File: config.mk
export PLATFORM = asap7
export DESIGN_NAME = instruction_fetch_unit
export DESIGN_NICKNAME = d
export VERILOG_FILES = /design/src/rtl/instruction_fetch_unit_pkg.sv /design/src/rtl/instruction_fetch_unit_program_counter.sv /design/src/rtl/instruction_fetch_unit.sv
export SDC_FILE = /design/constraint.sdc
export NUM_CORES = 1
export LEC_CHECK = 0
export ABC_AREA = 1
export BUFFER_PORTS_ARGS = -buffer_cell BUFx2_ASAP7_75t_R
export CORE_MARGIN = 1
export CORE_UTILIZATION = 30
export CORNER = TC
export DETAILED_ROUTE_END_ITERATION = 10
export PLACE_DENSITY = 0.53
export SYNTH_ARGS = -nofsm -noshare
export SYNTH_HDL_FRONTEND = slang
export SYNTH_HIERARCHICAL = 1
export SYNTH_MINIMUM_KEEP_SIZE = 0
export SYNTH_SLANG_ARGS = --single-unit
File: constraint.sdc
# times in ps, capacitances in fF
create_clock -name Clk -period 330 [get_ports Clk]
set_clock_uncertainty 5 [all_clocks]
set_input_delay 33 -clock Clk [delete_from_list [all_inputs] [get_ports Clk]]
set_output_delay 33 -clock Clk [all_outputs]
set_load 1 [all_outputs]
File: src/rtl/instruction_fetch_unit_pkg.sv
// Shared definitions for the instruction fetch unit: parameter defaults, FSM and
// PC-control encodings, and the IF/ID pipeline register layout.
// Ports: none (package only).
package instruction_fetch_unit_pkg;

    localparam logic [31:0] DEF_RESET_PC  = 32'h0000_0000;
    localparam logic [31:0] DEF_HALT_WORD = 32'hFFFF_FFFF;
    localparam logic [31:0] DEF_NOP_WORD  = 32'h0000_0000;

    typedef enum logic [1:0] {
        ST_IDLE = 2'd0,
        ST_RUN  = 2'd1,
        ST_HALT = 2'd2
    } fetch_state_e;

    typedef enum logic [1:0] {
        PC_HOLD = 2'd0,
        PC_INC  = 2'd1,
        PC_LOAD = 2'd2
    } pc_op_e;

    typedef struct packed {
        logic [31:0] instr;
        logic [31:0] pc_plus4;
        logic        valid;
    } if_id_t;

    // Fetch addresses are always word aligned; the low two bits are dropped.
    function automatic logic [31:0] word_align(input logic [31:0] addr);
        return {addr[31:2], 2'b00};
    endfunction

endpackage

File: src/rtl/instruction_fetch_unit_program_counter.sv
// Program counter register with hold / increment-by-4 / load controls.
// Ports: clk_i, reset_i (sync, active high), op_i (hold/inc/load), load_val_i, pc_o.
// Increment wraps modulo 2^32; loads are word-aligned here so the PC is never misaligned.
module program_counter
    import instruction_fetch_unit_pkg::*;
#(
    parameter logic [31:0] RESET_PC = DEF_RESET_PC
) (
    input  logic        clk_i,
    input  logic        reset_i,
    input  pc_op_e      op_i,
    input  logic [31:0] load_val_i,
    output logic [31:0] pc_o
);

    logic [31:0] pc_q;
    logic [31:0] pc_d;

    always_comb begin
        pc_d = pc_q;
        case (op_i)
            PC_INC:  pc_d = pc_q + 32'd4;
            PC_LOAD: pc_d = word_align(load_val_i);
            default: pc_d = pc_q;
        endcase
    end

    always_ff @(posedge clk_i) begin
        if (reset_i) begin
            pc_q <= RESET_PC;
        end else begin
            pc_q <= pc_d;
        end
    end

    assign pc_o = pc_q;

endmodule

File: src/rtl/instruction_fetch_unit.sv
// Fetch stage: owns the PC, drives Address to async-read instruction memory and
// registers {Instruction, PC+4, Valid} into IF/ID (1-cycle latency).
// Ports: Clk, Reset (sync, active high), Address, Instruction, Stall, Redirect,
// RedirectTarget, IF_ID_Instruction, IF_ID_PCPlus4, IF_ID_Valid, Halted.
// Stall freezes PC and IF/ID; Redirect overrides Stall and halt and flushes IF/ID.
module instruction_fetch_unit
    import instruction_fetch_unit_pkg::*;
#(
    parameter logic [31:0] RESET_PC  = DEF_RESET_PC,
    parameter logic [31:0] HALT_WORD = DEF_HALT_WORD,
    parameter logic [31:0] NOP_WORD  = DEF_NOP_WORD
) (
    input  logic        Clk,
    input  logic        Reset,
    output logic [31:0] Address,
    input  logic [31:0] Instruction,
    input  logic        Stall,
    input  logic        Redirect,
    input  logic [31:0] RedirectTarget,
    output logic [31:0] IF_ID_Instruction,
    output logic [31:0] IF_ID_PCPlus4,
    output logic        IF_ID_Valid,
    output logic        Halted
);

    fetch_state_e state_q, state_d;
    if_id_t       if_id_q, if_id_d;
    pc_op_e       pc_op;
    logic [31:0]  pc;
    logic [31:0]  pc_plus4;

    program_counter #(
        .RESET_PC (RESET_PC)
    ) u_pc (
        .clk_i      (Clk),
        .reset_i    (Reset),
        .op_i       (pc_op),
        .load_val_i (RedirectTarget),
        .pc_o       (pc)
    );

    assign pc_plus4 = pc + 32'd4;

    always_comb begin
        state_d = state_q;
        if_id_d = if_id_q;
        pc_op   = PC_HOLD;
        if (Redirect) begin
            // Redirect wins over Stall and the halt sentinel in every state.
            pc_op   = PC_LOAD;
            if_id_d = '{instr: NOP_WORD, pc_plus4: 32'h0, valid: 1'b0};
            state_d = ST_RUN;
        end else begin
            case (state_q)
                ST_IDLE: begin
                    state_d = ST_RUN;
                end
                ST_RUN: begin
                    if (!Stall) begin
                        if_id_d = '{instr: Instruction, pc_plus4: pc_plus4, valid: 1'b1};
                        // The halt word itself retires downstream, but the PC parks on it.
                        if (Instruction == HALT_WORD) begin
                            state_d = ST_HALT;
                        end else begin
                            pc_op = PC_INC;
                        end
                    end
                end
                ST_HALT: begin
                    if_id_d = '{instr: NOP_WORD, pc_plus4: 32'h0, valid: 1'b0};
                end
                default: begin
                    state_d = ST_IDLE;
                end
            endcase
        end
    end

    always_ff @(posedge Clk) begin
        if (Reset) begin
            state_q <= ST_IDLE;
            if_id_q <= '{instr: NOP_WORD, pc_plus4: 32'h0, valid: 1'b0};
        end else begin
            state_q <= state_d;
            if_id_q <= if_id_d;
        end
    end

    assign Address           = word_align(pc);
    assign IF_ID_Instruction = if_id_q.instr;
    assign IF_ID_PCPlus4     = if_id_q.pc_plus4;
    assign IF_ID_Valid       = if_id_q.valid;
    assign Halted            = (state_q == ST_HALT);

endmodule

# --- Word level (Yosys, flattened, before mapping) ---
# Index checks and enable logic that the tools add are counted.
classes:
  n_reduce_logical: 7
  n_bitwise: 1
  add_sub_neg: 1
  n_eq_ne: 10
  muxes: 11
op_table:
  columns: ["cell", "count"]
  rows:
  - ["case mux 65 bit (2 select lines)", 1]
  - ["two-way mux 65 bit", 1]
  - ["case mux 32 bit (2 select lines)", 1]
  - ["adder 32 x 3 -> 32 bit, second input constant", 1]
  - ["== test 32 bit, second input constant", 1]
  - ["two-way mux 2 bit", 3]
  - ["inequality test 2 bit, second input constant", 3]
  - ["inequality test 3 bit, second input constant", 2]
  - ["case mux 2 bit (3 select lines)", 1]
  - ["AND reduction 3 bit", 2]
  - ["== test 2 x 1 -> 1 bit, second input constant", 2]
  - ["== test 2 bit, second input constant", 2]
  - ["two-way mux 1 bit", 4]
  - ["nonzero test 2 bit", 2]
  - ["zero test 2 bit", 1]
  - ["AND reduction 2 bit", 1]
  - ["OR reduction 2 bit", 1]
  - ["NOT 1 bit", 1]
totals:
  register_bits: 99
  input_bits: 68
  output_inout_bits: 98

# --- Depth between registers and ports, before layout ---
# Gate-level depths: netlist (run 1).
depth:
  word_depth: 7
  ltp_mapped: 12

# --- Hierarchy ---
# Netlist (run 1), hierarchy kept.
by_module_without_submodules:
  columns: ["module", "area_each_um2", "cells_each", "seq_area_each_um2", "instances"]
  rows:
  - ["instruction_fetch_unit", 57.620, 493, 19.537, 1]
  - ["program_counter", 35.415, 325, 8.748, 1]

# --- Least setup slack after synthesis (run 1) ---
# OpenSTA, ideal clock, no wires.
synth_path:
  kind: "register to register"
  from: "reg state_q[1]"
  to: "reg u_pc.pc_q[12], in the netlist u_pc/pc_o[12]"
  t_required_ps: 306.4
  stages_incl_launch_ff: 11
  setup_slack_ps: -13.5
  t_arrival_ps: 319.8
  period_less_slack_ps: 343.5
  cell_sequence: "DFFHQNx1 BUFx3 AND2x4 BUFx3 AND3x1 INVx1 NOR2x1 BUFx2 BUFx5 AND3x1 OA21x2"
synth_via:
  elab_chain_len: 5
synth_rtl:
  columns: ["item", "line_no", "source"]
  rows:
  - ["from (decl)", "instruction_fetch_unit.sv:26", "fetch_state_e state_q, state_d;"]
  - ["from (signal assigned)", "instruction_fetch_unit.sv:84", "state_q <= state_d;"]
  - ["== test 2 x 1 -> 1 bit (*)", "instruction_fetch_unit.sv:54", "case (state_q)"]
  - ["two-way mux 1 bit (*)", "instruction_fetch_unit.sv:54", null]
  - ["two-way mux 2 bit (*)", "instruction_fetch_unit.sv:48", "if (Redirect) begin"]
  - ["named net pc_op[0]", "instruction_fetch_unit.sv:28", "pc_op_e pc_op;"]
  - ["== test 2 bit / == test 2 x 1 -> 1 bit (equally long branches)", "instruction_fetch_unit_program_counter.sv:21", "case (op_i)"]
  - ["case mux 32 bit (2 select lines) / nonzero test 2 bit (equally long branches)", null, null]
  - ["to (signal assigned)", "instruction_fetch_unit_program_counter.sv:32", "pc_q <= pc_d;"]
  - ["to (decl)", "instruction_fetch_unit_program_counter.sv:16", "logic [31:0] pc_q;"]
# Mark *: on every way through the listed nets, which the timed path passes. The rest lies on a longest branch.
# A chain may end at the register's enable or synchronous reset.

# --- Final worst setup path (run 1) ---
layout_path:
  from: "reg state_q[0]"
  to: "reg u_pc.pc_q[15], in the netlist u_pc/pc_o[15]"
# Same word-level chain as after synthesis.

==> results.md, run 1 <==
* Hold_buf cts at about 70
* Crit-path max FO at 6
* Vias at between 7,000 and 8,000
* Int Pwr at around 0.00052 W
* Initial core utilization at between 30% and 40%
* Crit path arrival time at approximately 360 ps
* Leak at about 100 nW
* N_diodes at 0
* Number of synthesized register bits at 97
* Max-slew violations at 0
* Setup ws final at around 19 ps
* Unrepaired setup endpoints after global routing: no
* CTS Buf Count at 9
* Slew HR at between 60% and 70%
* WP depth at 10
* Simple-gate share of the synthesized area at 34.4%
* Seq pwr share at between 40% and 50%
* Area after DPL at around 110 µm²
* Setup CP Type: flop to flop
* Worst slack at placement at -1.97 ps
* GP Congestion at about 0.56
* Top-Level Pins at approximately 170
* Hold Crit Class: primary input to flop
* WL M3 at between 1000 and 1500 µm
* Register area share after synthesis at 30.4%
* Filler cells at approximately 1,700
* Crit path buffers/inverters at 3
* Bufs on Longest Clock Path at 2
* Post_cts resized at 0
* Maxcap violations at 0
* Syn-to-layout area delta at 26.5%
* Avg Vias per Cell at roughly 6.3
* Adder-Cell Fraction of Synth Area at 0%
* DP Wirelength at ~1900 µm
* Sw power at ~0.00023 W
* Worst path top cell family by delay: simple AND/OR/NAND/NOR gates
* Crit path required time at 380 ps
* IO Port Bufs at approximately 160
* Ys Warns at 33
* Mapped cell area at 93.0 µm²
* Clock Power Share at ~31%
* Global-route wire length before repair at around 3700 µm
* Peak supply drop at 2.05 mV
* Top layer in use: M5
* Hold depth at 5
* Multi-input gate area at approximately 54 µm²
* Syn Inst Count at 818
* Routed wl M4 at ~150 µm
* DRT antenna net count at 0
* GRT Overall Usage at about 7.6%
* Fin. Hold Viols at 0
* XOR/XNOR Fraction of Synth Area at less than 1%
* Clk sink count at 97
* Post-synthesis compound-gate area fraction at 23.6%
* First drt pass iteration count at 3
* Post-CTS setup buffers at 0
* Yosys cell types at 36
* Max Fclk at approximately 3200 MHz
* Drt total wl at 2410 µm
* Worst slew pin tran at about 120 ps
* Sw Share at between 30% and 40%
* Die area at between 300 and 400 µm²
* Slowest CP cell: DFFHQNx1
* DRC violations left at 0
* CP max stage delay at 66 ps
* Nets at ~1,100
* Avg WL per Cell at between 2 and 2.5 µm
* Worst path cell trace: NOR2x2 -> AND2x4 -> AND3x1 -> INVx1 -> NOR2x1 -> INVx1 -> BUFx6f -> AO21x1 -> AO21x1 -> AOI21x1
* Iter 0 DRT Violations at between 100 and 150
* Register area at between 20 and 30 µm²
* Tcrit/Tclk final at ~94%
* Hold WS at around 10 ps
* Startpoint types: flop
* Final setup violation count at 0
* CTS root buf: BUFx4
* Pwr Density at between 6000 and 7000 nW/µm²
* Critical Path End Type: flop
* Avg Synthesized Cell Area at around 0.11 µm²
* Core area at about 300 µm²
* Worst skew pair latency at ~70 ps
* Largest family of logic cells by synthesized area: simple AND/OR/NAND/NOR gates
* Comb pwr share at 20.4%
* Layout cell share with drive strength beyond 1 at between 30% and 40%
* R2R cell count at 10
* Post-route cell area at around 120 µm²
* Commonest cells after routing, fill and taps aside: BUFx2, INVx1, NAND2x1, DFFHQNx1, NOR2x1
* Site Rows at between 60 and 70
* Most common cell after layout, fill and taps aside: BUFx2
* Status: complete, no violations
* Number of global-route vias before repair at about 7,000
* Max H-tree Level at 3
* Grt total ovfl at 0
* Largest net degree at the start of global routing at 43
* Die Y at roughly 20 µm
* M2 Wirelength at about 1100 µm
* Min cycle time layout at a little over 300 ps
* Die X at 19.6 µm
* CTS tree: done
* Clk slew on worst S/H paths at roughly 33 ps
## sequential cells by signal, summed over array words and instances (netlist names)
| signal | count |
|---|---|
| IF_ID_Valid | 1 |
| u_pc/pc_o | 30 |
| state_q | 2 |
| IF_ID_PCPlus4 | 32 |
| IF_ID_Instruction | 32 |
## worst paths after layout
path,from,endpoint,slack (ps)
worst min register to register,IF_ID_PCPlus4[11],IF_ID_PCPlus4[11],64
worst min-delay path,RedirectTarget[28],u_pc/pc_o[28],10
worst max register to register,state_q[0],u_pc/pc_o[15],19
worst max-delay path,state_q[0],u_pc/pc_o[15],19
## per-layer routing
| layer | GRT usage (%) | vias up |
|---|---|---|
| M1 | - | 3133 |
| M2 | 18.3 | 4024 |
| M3 | 14.6 | 351 |
| M4 | 1.89 | 106 |
| M5 | 2.40 | 0 |
| M6 | 0 | 0 |
| M7 | 0 | - |
## stage by stage
| step | util [%] | power, W | std cells | setup TNS, ps |
|---|---|---|---|---|
| 6_report | 38.8 | 0.000754 | 1203 | 0 |
| 5_1_grt | 38.8 | 0.000778 | 1203 | 0 |
| 4_1_cts | 38.8 | 0.000760 | 1203 | 0 |
| 3_5_place_dp | 36.3 | 0.000523 | 1118 | -2.92 |
| 3_3_place_gp | 36.3 | 0.000523 | 1118 | -2.69 |
| 2_1_floorplan | - | 0.000474 | 820 | 0 |
## power by group through the flow
stage,logic (W),clock network [W],registers [W]
2_1_floorplan,0.0000911,0,0.000383
3_3_place_gp,0.000141,0,0.000382
3_5_place_dp,0.000141,0,0.000382
4_1_cts,0.000155,0.000238,0.000367
5_1_grt,0.000163,0.000248,0.000367
6_report,0.000154,0.000233,0.000367
## cells by family after synthesis
family	after synthesis
simple gates	326
buf+inv	199
compound gates	192
flops	97
xor+xnor	2
other cells	2
## synth_stat cells (all sizes together)
master | instances | share of area [%]
NOR3 | 7 | 1.3
TIELO | 2 | 0.094
AO21 | 21 | 2.0
OAI21 | 22 | 2.8
XOR2 | 2 | 0.34
AND2 | 54 | 5.2
OR2 | 5 | 0.47
OA21 | 19 | 2.1
AO22 | 24 | 3.4
AO32 | 40 | 5.0
NAND2 | 120 | 12
AOI21 | 62 | 7.8
NOR2 | 80 | 8.1
BUF | 38 | 3.4
AOI211 | 1 | 0.19
NAND3 | 16 | 2.9
OA211 | 3 | 0.38
OR3 | 12 | 1.1
AND3 | 20 | 1.9
INV | 161 | 7.9
AND4 | 12 | 1.3
DFFHQN | 97 | 30
## area by class of cell
type | instances | area share, %
clock inverters | 6 | 1.05
tie cells | 4 | 0.149
repair buffers | 277 | 18.1
clock buffers | 10 | 1.15
multi-input cells | 520 | 46.1
flip-flops and latches | 97 | 24.0
inverters | 161 | 6.21
well taps | 128 | 3.17
## worst reg2reg max path: cells and delay by family, from the launching register on
kind                   cells  stage delay, ps
flip-flops                 1              66
AO/OA/AOI/OAI              3              58
buffers and inverters      3              78
AND/OR/NAND/NOR            4              90
Power figures use the tool's default switching activity.
==> inputs of run 2 (changes only) <==
- ABC_CLOCK_PERIOD_IN_PS: unset -> 330
- SYNTH_HIERARCHICAL: 1 -> unset
- SYNTH_MINIMUM_KEEP_SIZE: 0 -> unset
==> run 2 against run 1 <==
Against the previous run: via count decreased by 19%; sequential share of layout area up 3.0 points; register-to-register slack better by 25 ps.
==> results.md, run 2 <==
* Status: complete, no violations
* XOR/XNOR Fraction of Synth Area at 3.22% (+2.9 points)
* Crit path arrival time at 334 ps (-27 ps)
* Mapped cell area at 82.0 µm² (-12%)
* Nets at 962 (-15%)
* Yosys cell types at 34 (-5.6%)
* Sw power at 0.000219 W (-5.3%)
* Critical Path End Type: flop
* Sw Share at 29.1% (-1.5 points)
* CTS Buf Count at 9 (unchanged)
* Int Pwr at 0.000531 W (+1.6%)
* Crit-path max FO at 30 (+24)
* Startpoint types: flop
* Layout cell share with drive strength beyond 1 at 42.5% (+4.4 points)
* Crit path required time at 377 ps (-3 ps)
* Grt total ovfl at 0 (unchanged)
* Leak at 90.0 nW (-12%)
* Die Y at 18.5 µm (-5.5%)
* Site Rows at 60 (-6.3%)
* Post-route cell area at 102 µm² (-13%)
* Number of global-route vias before repair at 6,065 (-15%)
* Comb pwr share at 17.3% (-3.1 points)
* Pwr Density at 7330 nW/µm² (+14%)
* Worst skew pair latency at 69 ps (about the same)
* Simple-gate share of the synthesized area at 32.3% (-2.1 points)
* DRT antenna net count at 0 (unchanged)
* Largest family of logic cells by synthesized area: simple AND/OR/NAND/NOR gates
* Primary FF master, synth: DFFHQNx1
* Avg Synthesized Cell Area at 0.119 µm² (+4.8%)
* Yosys top cell area share at 33.8% (+3.4 points)
* Top-Level Pins at 166 (unchanged)
* Die area at 343 µm² (-11%)
* Iter 0 DRT Violations at 101 (-14%)
* Global-route wire length before repair at 3040 µm (-18%)
* DP Wirelength at 1480 µm (-21%)
* Unrepaired setup endpoints after global routing: no
* Post_cts resized at 0 (unchanged)
* Bufs on Longest Clock Path at 2 (unchanged)
* First drt pass iteration count at 4 (+1)
* Peak supply drop at 2.88 mV (+41%)
* Avg WL per Cell at 1.93 µm (-3.9%)
* Maxcap violations at 0 (unchanged)
* Post-synthesis compound-gate area fraction at 20.5% (-3.0 points)
* Hold Crit Class: primary input to flop
* Max Fclk at 3490 MHz (+8.6%)
* Vias at 6,181 (-19%)
* Power, Total at 0.000750 W (-0.51%)
* Min cycle time layout at 287 ps (-24.6 ps)
* Syn-to-layout area delta at 24.9%
* Setup tns final at 0 ps (unchanged)
* Die X at 18.5 µm (-5.5%)
* Ranking of synthesized cells by area: DFFHQNx1, AOI21x1, NAND2x1
* Max FFs per register at 32
* Setup CP Type: flop to flop
* Initial core utilization at 30.7% (+0.049 points)
* Avg Vias per Cell at 6.07 (-4.2%)
* DRC violations left at 0 (unchanged)
* Final setup violation count at 0 (unchanged)
* Clock Power Share at 34.7% (+3.8 points)
* Largest area contributor in the netlist: DFFHQNx1
* Ys Warns at 1 (-97%)
* Drt total wl at 1970 µm (-19%)
* Fin. Hold Viols at 0 (unchanged)
* Synth cell count leaders: INVx1, NAND2x1, DFFHQNx1
* Area after DPL at 95.1 µm² (-14%)
* Largest net degree at the start of global routing at 47 (+9.3%)
* Async SR Flop Fraction at 0% (unchanged)
* N_diodes at 0 (unchanged)
* Adder-Cell Fraction of Synth Area at 0% (unchanged)
* Register area share after synthesis at 33.8% (+3.4 points)
* Commonest cells after routing, fill and taps aside: BUFx2, INVx1, NAND2x1, DFFHQNx1, AND2x2
* Number of synthesized register bits at 95 (-2.1%)
* Post-CTS setup buffers at 0 (unchanged)
* Syn Inst Count at 688 (-16%)
* Clk slew on worst S/H paths at 33 ps (about the same)
* Core area at 267 µm² (-12%)
* Max-slew violations at 0 (unchanged)
* Clk sink count at 95 (-2.1%)
* CTS tree: done
* GRT Overall Usage at 6.97% (-0.68 points)
* Worst slew pin tran at 173 ps (+56.9 ps)
* CTS root buf: BUFx4
* GP Congestion at 0.530 (-5.9%)
* IO Port Bufs at 159 (-1.2%)
* Hold_buf cts at 62 (-10%)
* Slew HR at 45.8% (-18 points)
* Tcrit/Tclk final at 86.9% (-7.5 points)
* Max H-tree Level at 3 (unchanged)
* Most common cell after layout, fill and taps aside: BUFx2
* Seq pwr share at 48.0% (-0.7 points)
## run 2: cell count changes in the layout (fill, tap and decap cells not counted), moves of 15 or more
cell,before,now
AND3x1,19,4
AO22x1,24,0
AOI21x1,62,87
OAI21x1,22,6
BUFx3,40,9
INVx1,153,102
OA21x2,19,4
AND2x2,52,91
## run 2: area by class of cell
type                       count  area (µm²)
clock buffer                  11        1.79
clock inverter                 5        1.01
fill                        1418         164
inverter                     109        4.91
multi-input combinational    442        46.0
sequential                    95        27.7
tap                          120        3.50
tie                            4       0.175
timing repair buffer         233        17.3
## run 2: stage by stage
step	setup WS (ps)	hold WS (ps)	instances	util, %
global placement	45.1	64.9	941	35.6
CTS	44.0	5.01	1019	38.4
floorplan	69.6	51.7	691	-
global route	30.7	3.82	1019	38.4
detailed placement	45.5	64.8	941	35.6
finish	43.2	6.72	1019	38.4
## run 2: power by group through the flow
stage	combinational, W	sequential [W]	clock [W]
after floorplan	0.0000859	0.000374	0
after global placement	0.000119	0.000375	0
after detailed placement	0.000119	0.000375	0
after CTS	0.000132	0.000360	0.000266
after global routing	0.000138	0.000361	0.000274
final	0.000130	0.000360	0.000260
## run 2: cells by family after synthesis
logic type / count (synthesis)
xor+xnor: 16
flops: 95
buf+inv: 150
compound gates: 146
other cells: 1
simple gates: 280
## run 2: worst paths after layout
check,cells after the start,slack (ps),to,startpoint
hold reg to reg,3,64,IF_ID_PCPlus4[21],IF_ID_PCPlus4[21]
setup / recovery,7,43,u_pc.pc_o[28],state_q[0]
hold / removal,2,7,state_q[0],Redirect
setup reg to reg,7,43,u_pc.pc_o[28],state_q[0]
## run 2: layer usage
metal | GRT usage, % | wire [µm] | part of all wire [%] | vias up
M1 | - | - | - | 2555
M2 | 16.2 | 850 | 43 | 3247
M3 | 12.8 | 854 | 43 | 267
M4 | 2.49 | 144 | 7.3 | 112
M5 | 2.81 | 115 | 5.9 | 0
M6 | 0 | 0 | 0 | 0
M7 | 0 | 0 | 0 | -
## run 2: worst max-delay path, stage by stage (launching register included)
cell      delay, ps
DFFHQNx1         62
NOR2x1           20
AND2x4           36
BUFx3            43
AOI21x1          19
BUFx6f           41
AOI21x1          22
AOI21x1          15
==> inputs of run 3 (changes only) <==
- PLACE_DENSITY: 0.53 -> unset
- REMOVE_ABC_BUFFERS: unset -> 1
==> run 3 against run 2 <==
Against the previous run: critical path depth shrank 1; sequential share of layout area up 0.14 points; first-iteration DRC count grew 13%; total power down 1.4%; non-clock buffer count unchanged; cell count unchanged; register-to-register slack improved by 3 ps; global-route usage about the same; design area is 0.53% lower; combinational power about the same; sequential power barely moved; fmax up 0.99%; largest power group unchanged.
==> results.md, run 3 (synthesized netlist as in run 2, its figures left out) <==
* Status: complete, no violations
* Core area at 267 µm² (unchanged)
* CP max stage delay at 79 ps (+17 ps)
* Die area at 343 µm² (unchanged)
* Crit path required time at 381 ps (+4 ps)
* IO Port Bufs at 159 (unchanged)
* CTS root buf: BUFx4
* Leak at 89.7 nW (-0.38%)
* CTS tree: done
* Fin. Hold Viols at 0 (unchanged)
* N_diodes at 0 (unchanged)
* Avg Vias per Cell at 6.07 (about the same)
* Critical Path End Type: flop
* Register area at 27.7 µm² (unchanged)
* Final setup violation count at 0 (unchanged)
* Worst skew pair latency at 68 ps (about the same)
* Max FFs per register at 32 (unchanged)
* Iter 0 DRT Violations at 114 (+13%)
* Area after DPL at 95.0 µm² (about the same)
* Startpoint types: flop
* Vias at 6,182 (+0.016%)
* Slowest CP cell: DFFHQNx1
* Max Fclk at 3520 MHz (+0.99%)
* Filler cells at 1,411 (-0.49%)
* Max H-tree Level at 3 (unchanged)
* Cell repeated most along the worst path: NOR2x2
* Clk slew on worst S/H paths at 30 ps (-3 ps)
* DRT antenna net count at 0 (unchanged)
* Max-slew violations at 0 (unchanged)
* GP Congestion at 0.526 (-0.79%)
* Hold_buf cts at 63 (+1.6%)
* Clk sink count at 95 (unchanged)
* Syn-to-layout area delta at 24.2%
* Crit-path max FO at 5 (-83%)
* Util after Layout at 38.2% (-0.20 points)
* Die Y at 18.5 µm (unchanged)
* First drt pass iteration count at 4 (unchanged)
* Drt total wl at 1950 µm (-0.76%)
* CTS Buf Count at 9 (unchanged)
* Post-CTS setup buffers at 0 (unchanged)
* Post_cts resized at 0 (unchanged)
* Pwr Density at 7260 nW/µm² (-0.83%)
* Routed wl M4 at 155 µm (+7.6%)
* Largest net degree at the start of global routing at 46 (-2.1%)
* Min cycle time layout at 284 ps (-2.80 ps)
* Avg WL per Cell at 1.91 µm (-0.76%)
* Hold Crit Class: primary input to flop
* Layout cell share with drive strength beyond 1 at 42.5% (unchanged)
* Dpl cells at 940 (-0.11%)
* Worst path cell trace: NOR2x2 -> NAND3x2 -> NOR2x2 -> XOR2x2 -> AO21x1 -> AND2x2
* Initial core utilization at 30.7% (unchanged)
* Worst slew pin tran at 146 ps (-27.6 ps)
* Maxcap violations at 0 (unchanged)
* Slew HR at 54.4% (+8.6 points)
* Post-route cell area at 102 µm² (-0.53%)
* DRC violations left at 0 (unchanged)
* Grt total ovfl at 0 (unchanged)
* Setup CP Type: flop to flop
* Nets at 962 (unchanged)
* GRT Overall Usage at 6.95% (-0.023 points)
* Commonest cells after routing, fill and taps aside: BUFx2, INVx1, NAND2x1, DFFHQNx1, AND2x2
* WL M3 at 887 µm (+3.9%)
* Global-route wire length before repair at 3030 µm (-0.46%)
* Peak supply drop at 2.50 mV (-13%)
* M2 Wirelength at 788 µm (-7.3%)
* Number of global-route vias before repair at 6,070 (+0.082%)
* DP Wirelength at 1470 µm (-0.57%)
* Multi-input gate area at 46.0 µm² (unchanged)
* Tcrit/Tclk final at 86.1% (-0.85 points)
* Non-filler instance count after layout at 1,019 (unchanged)
* Die X at 18.5 µm (unchanged)
* Unrepaired setup endpoints after global routing: no
* Top-Level Pins at 166 (unchanged)
* Site Rows at 60 (unchanged)
* Bufs on Longest Clock Path at 2 (unchanged)
* Setup tns final at 0 ps (unchanged)
* Most common cell after layout, fill and taps aside: BUFx2
* Crit path arrival time at 335 ps (about the same)
-- run 3: area by class of cell --
type,instances,share of cell area [%]
multi-input combinational,442,45.1
sequential,95,27.2
timing repair buffer,233,17.0
inverter,109,4.82
tap,120,3.44
clock buffer,12,1.88
clock inverter,4,0.358
tie,4,0.172
-- run 3: through the flow --
stage	power [W]	setup slack [ps]	hold slack (ps)
final	0.000740	46.0	10.6
after floorplan	0.000448	-165	22.7
after global placement	0.000494	49.9	64.9
after global routing	0.000761	32.3	6.15
after CTS	0.000746	45.2	7.99
after detailed placement	0.000494	48.2	64.5
-- run 3: final timing paths --
check	start	endpoint	slack, ps	cells past startpoint
worst max-delay path	u_pc.pc_o[2]	IF_ID_PCPlus4[11]	46	6
worst min-delay path	RedirectTarget[17]	u_pc.pc_o[17]	11	5
worst max register to register	u_pc.pc_o[2]	IF_ID_PCPlus4[11]	46	6
worst min register to register	IF_ID_PCPlus4[28]	IF_ID_PCPlus4[28]	64	3
-- run 3: critical path: cells and delay by family (launching register included) --
family / cells / cell delay (ps)
xor gates and xnor gates: 1 / 42
AOI/OAI and AO/OA: 1 / 18
DFF: 1 / 79
and+or+nand+nor: 4 / 126
-- run 3: layer usage --
layer  part of all wire [%]  track usage, %  up-vias
M1                        -               -     2554
M2                       40            15.4     3223
M3                       45            13.2      282
M4                      7.9            2.61      123
M5                      6.1            2.95        0
M6                        0               0        0
M7                        0               0        -
-- run 3: report_power, final --
part / internal [W] / switching, W
clock: 0.000122 / 0.000128
combinational: 0.0000603 / 0.0000697
sequential: 0.000350 / 0.0000103
total: 0.000532 / 0.000208
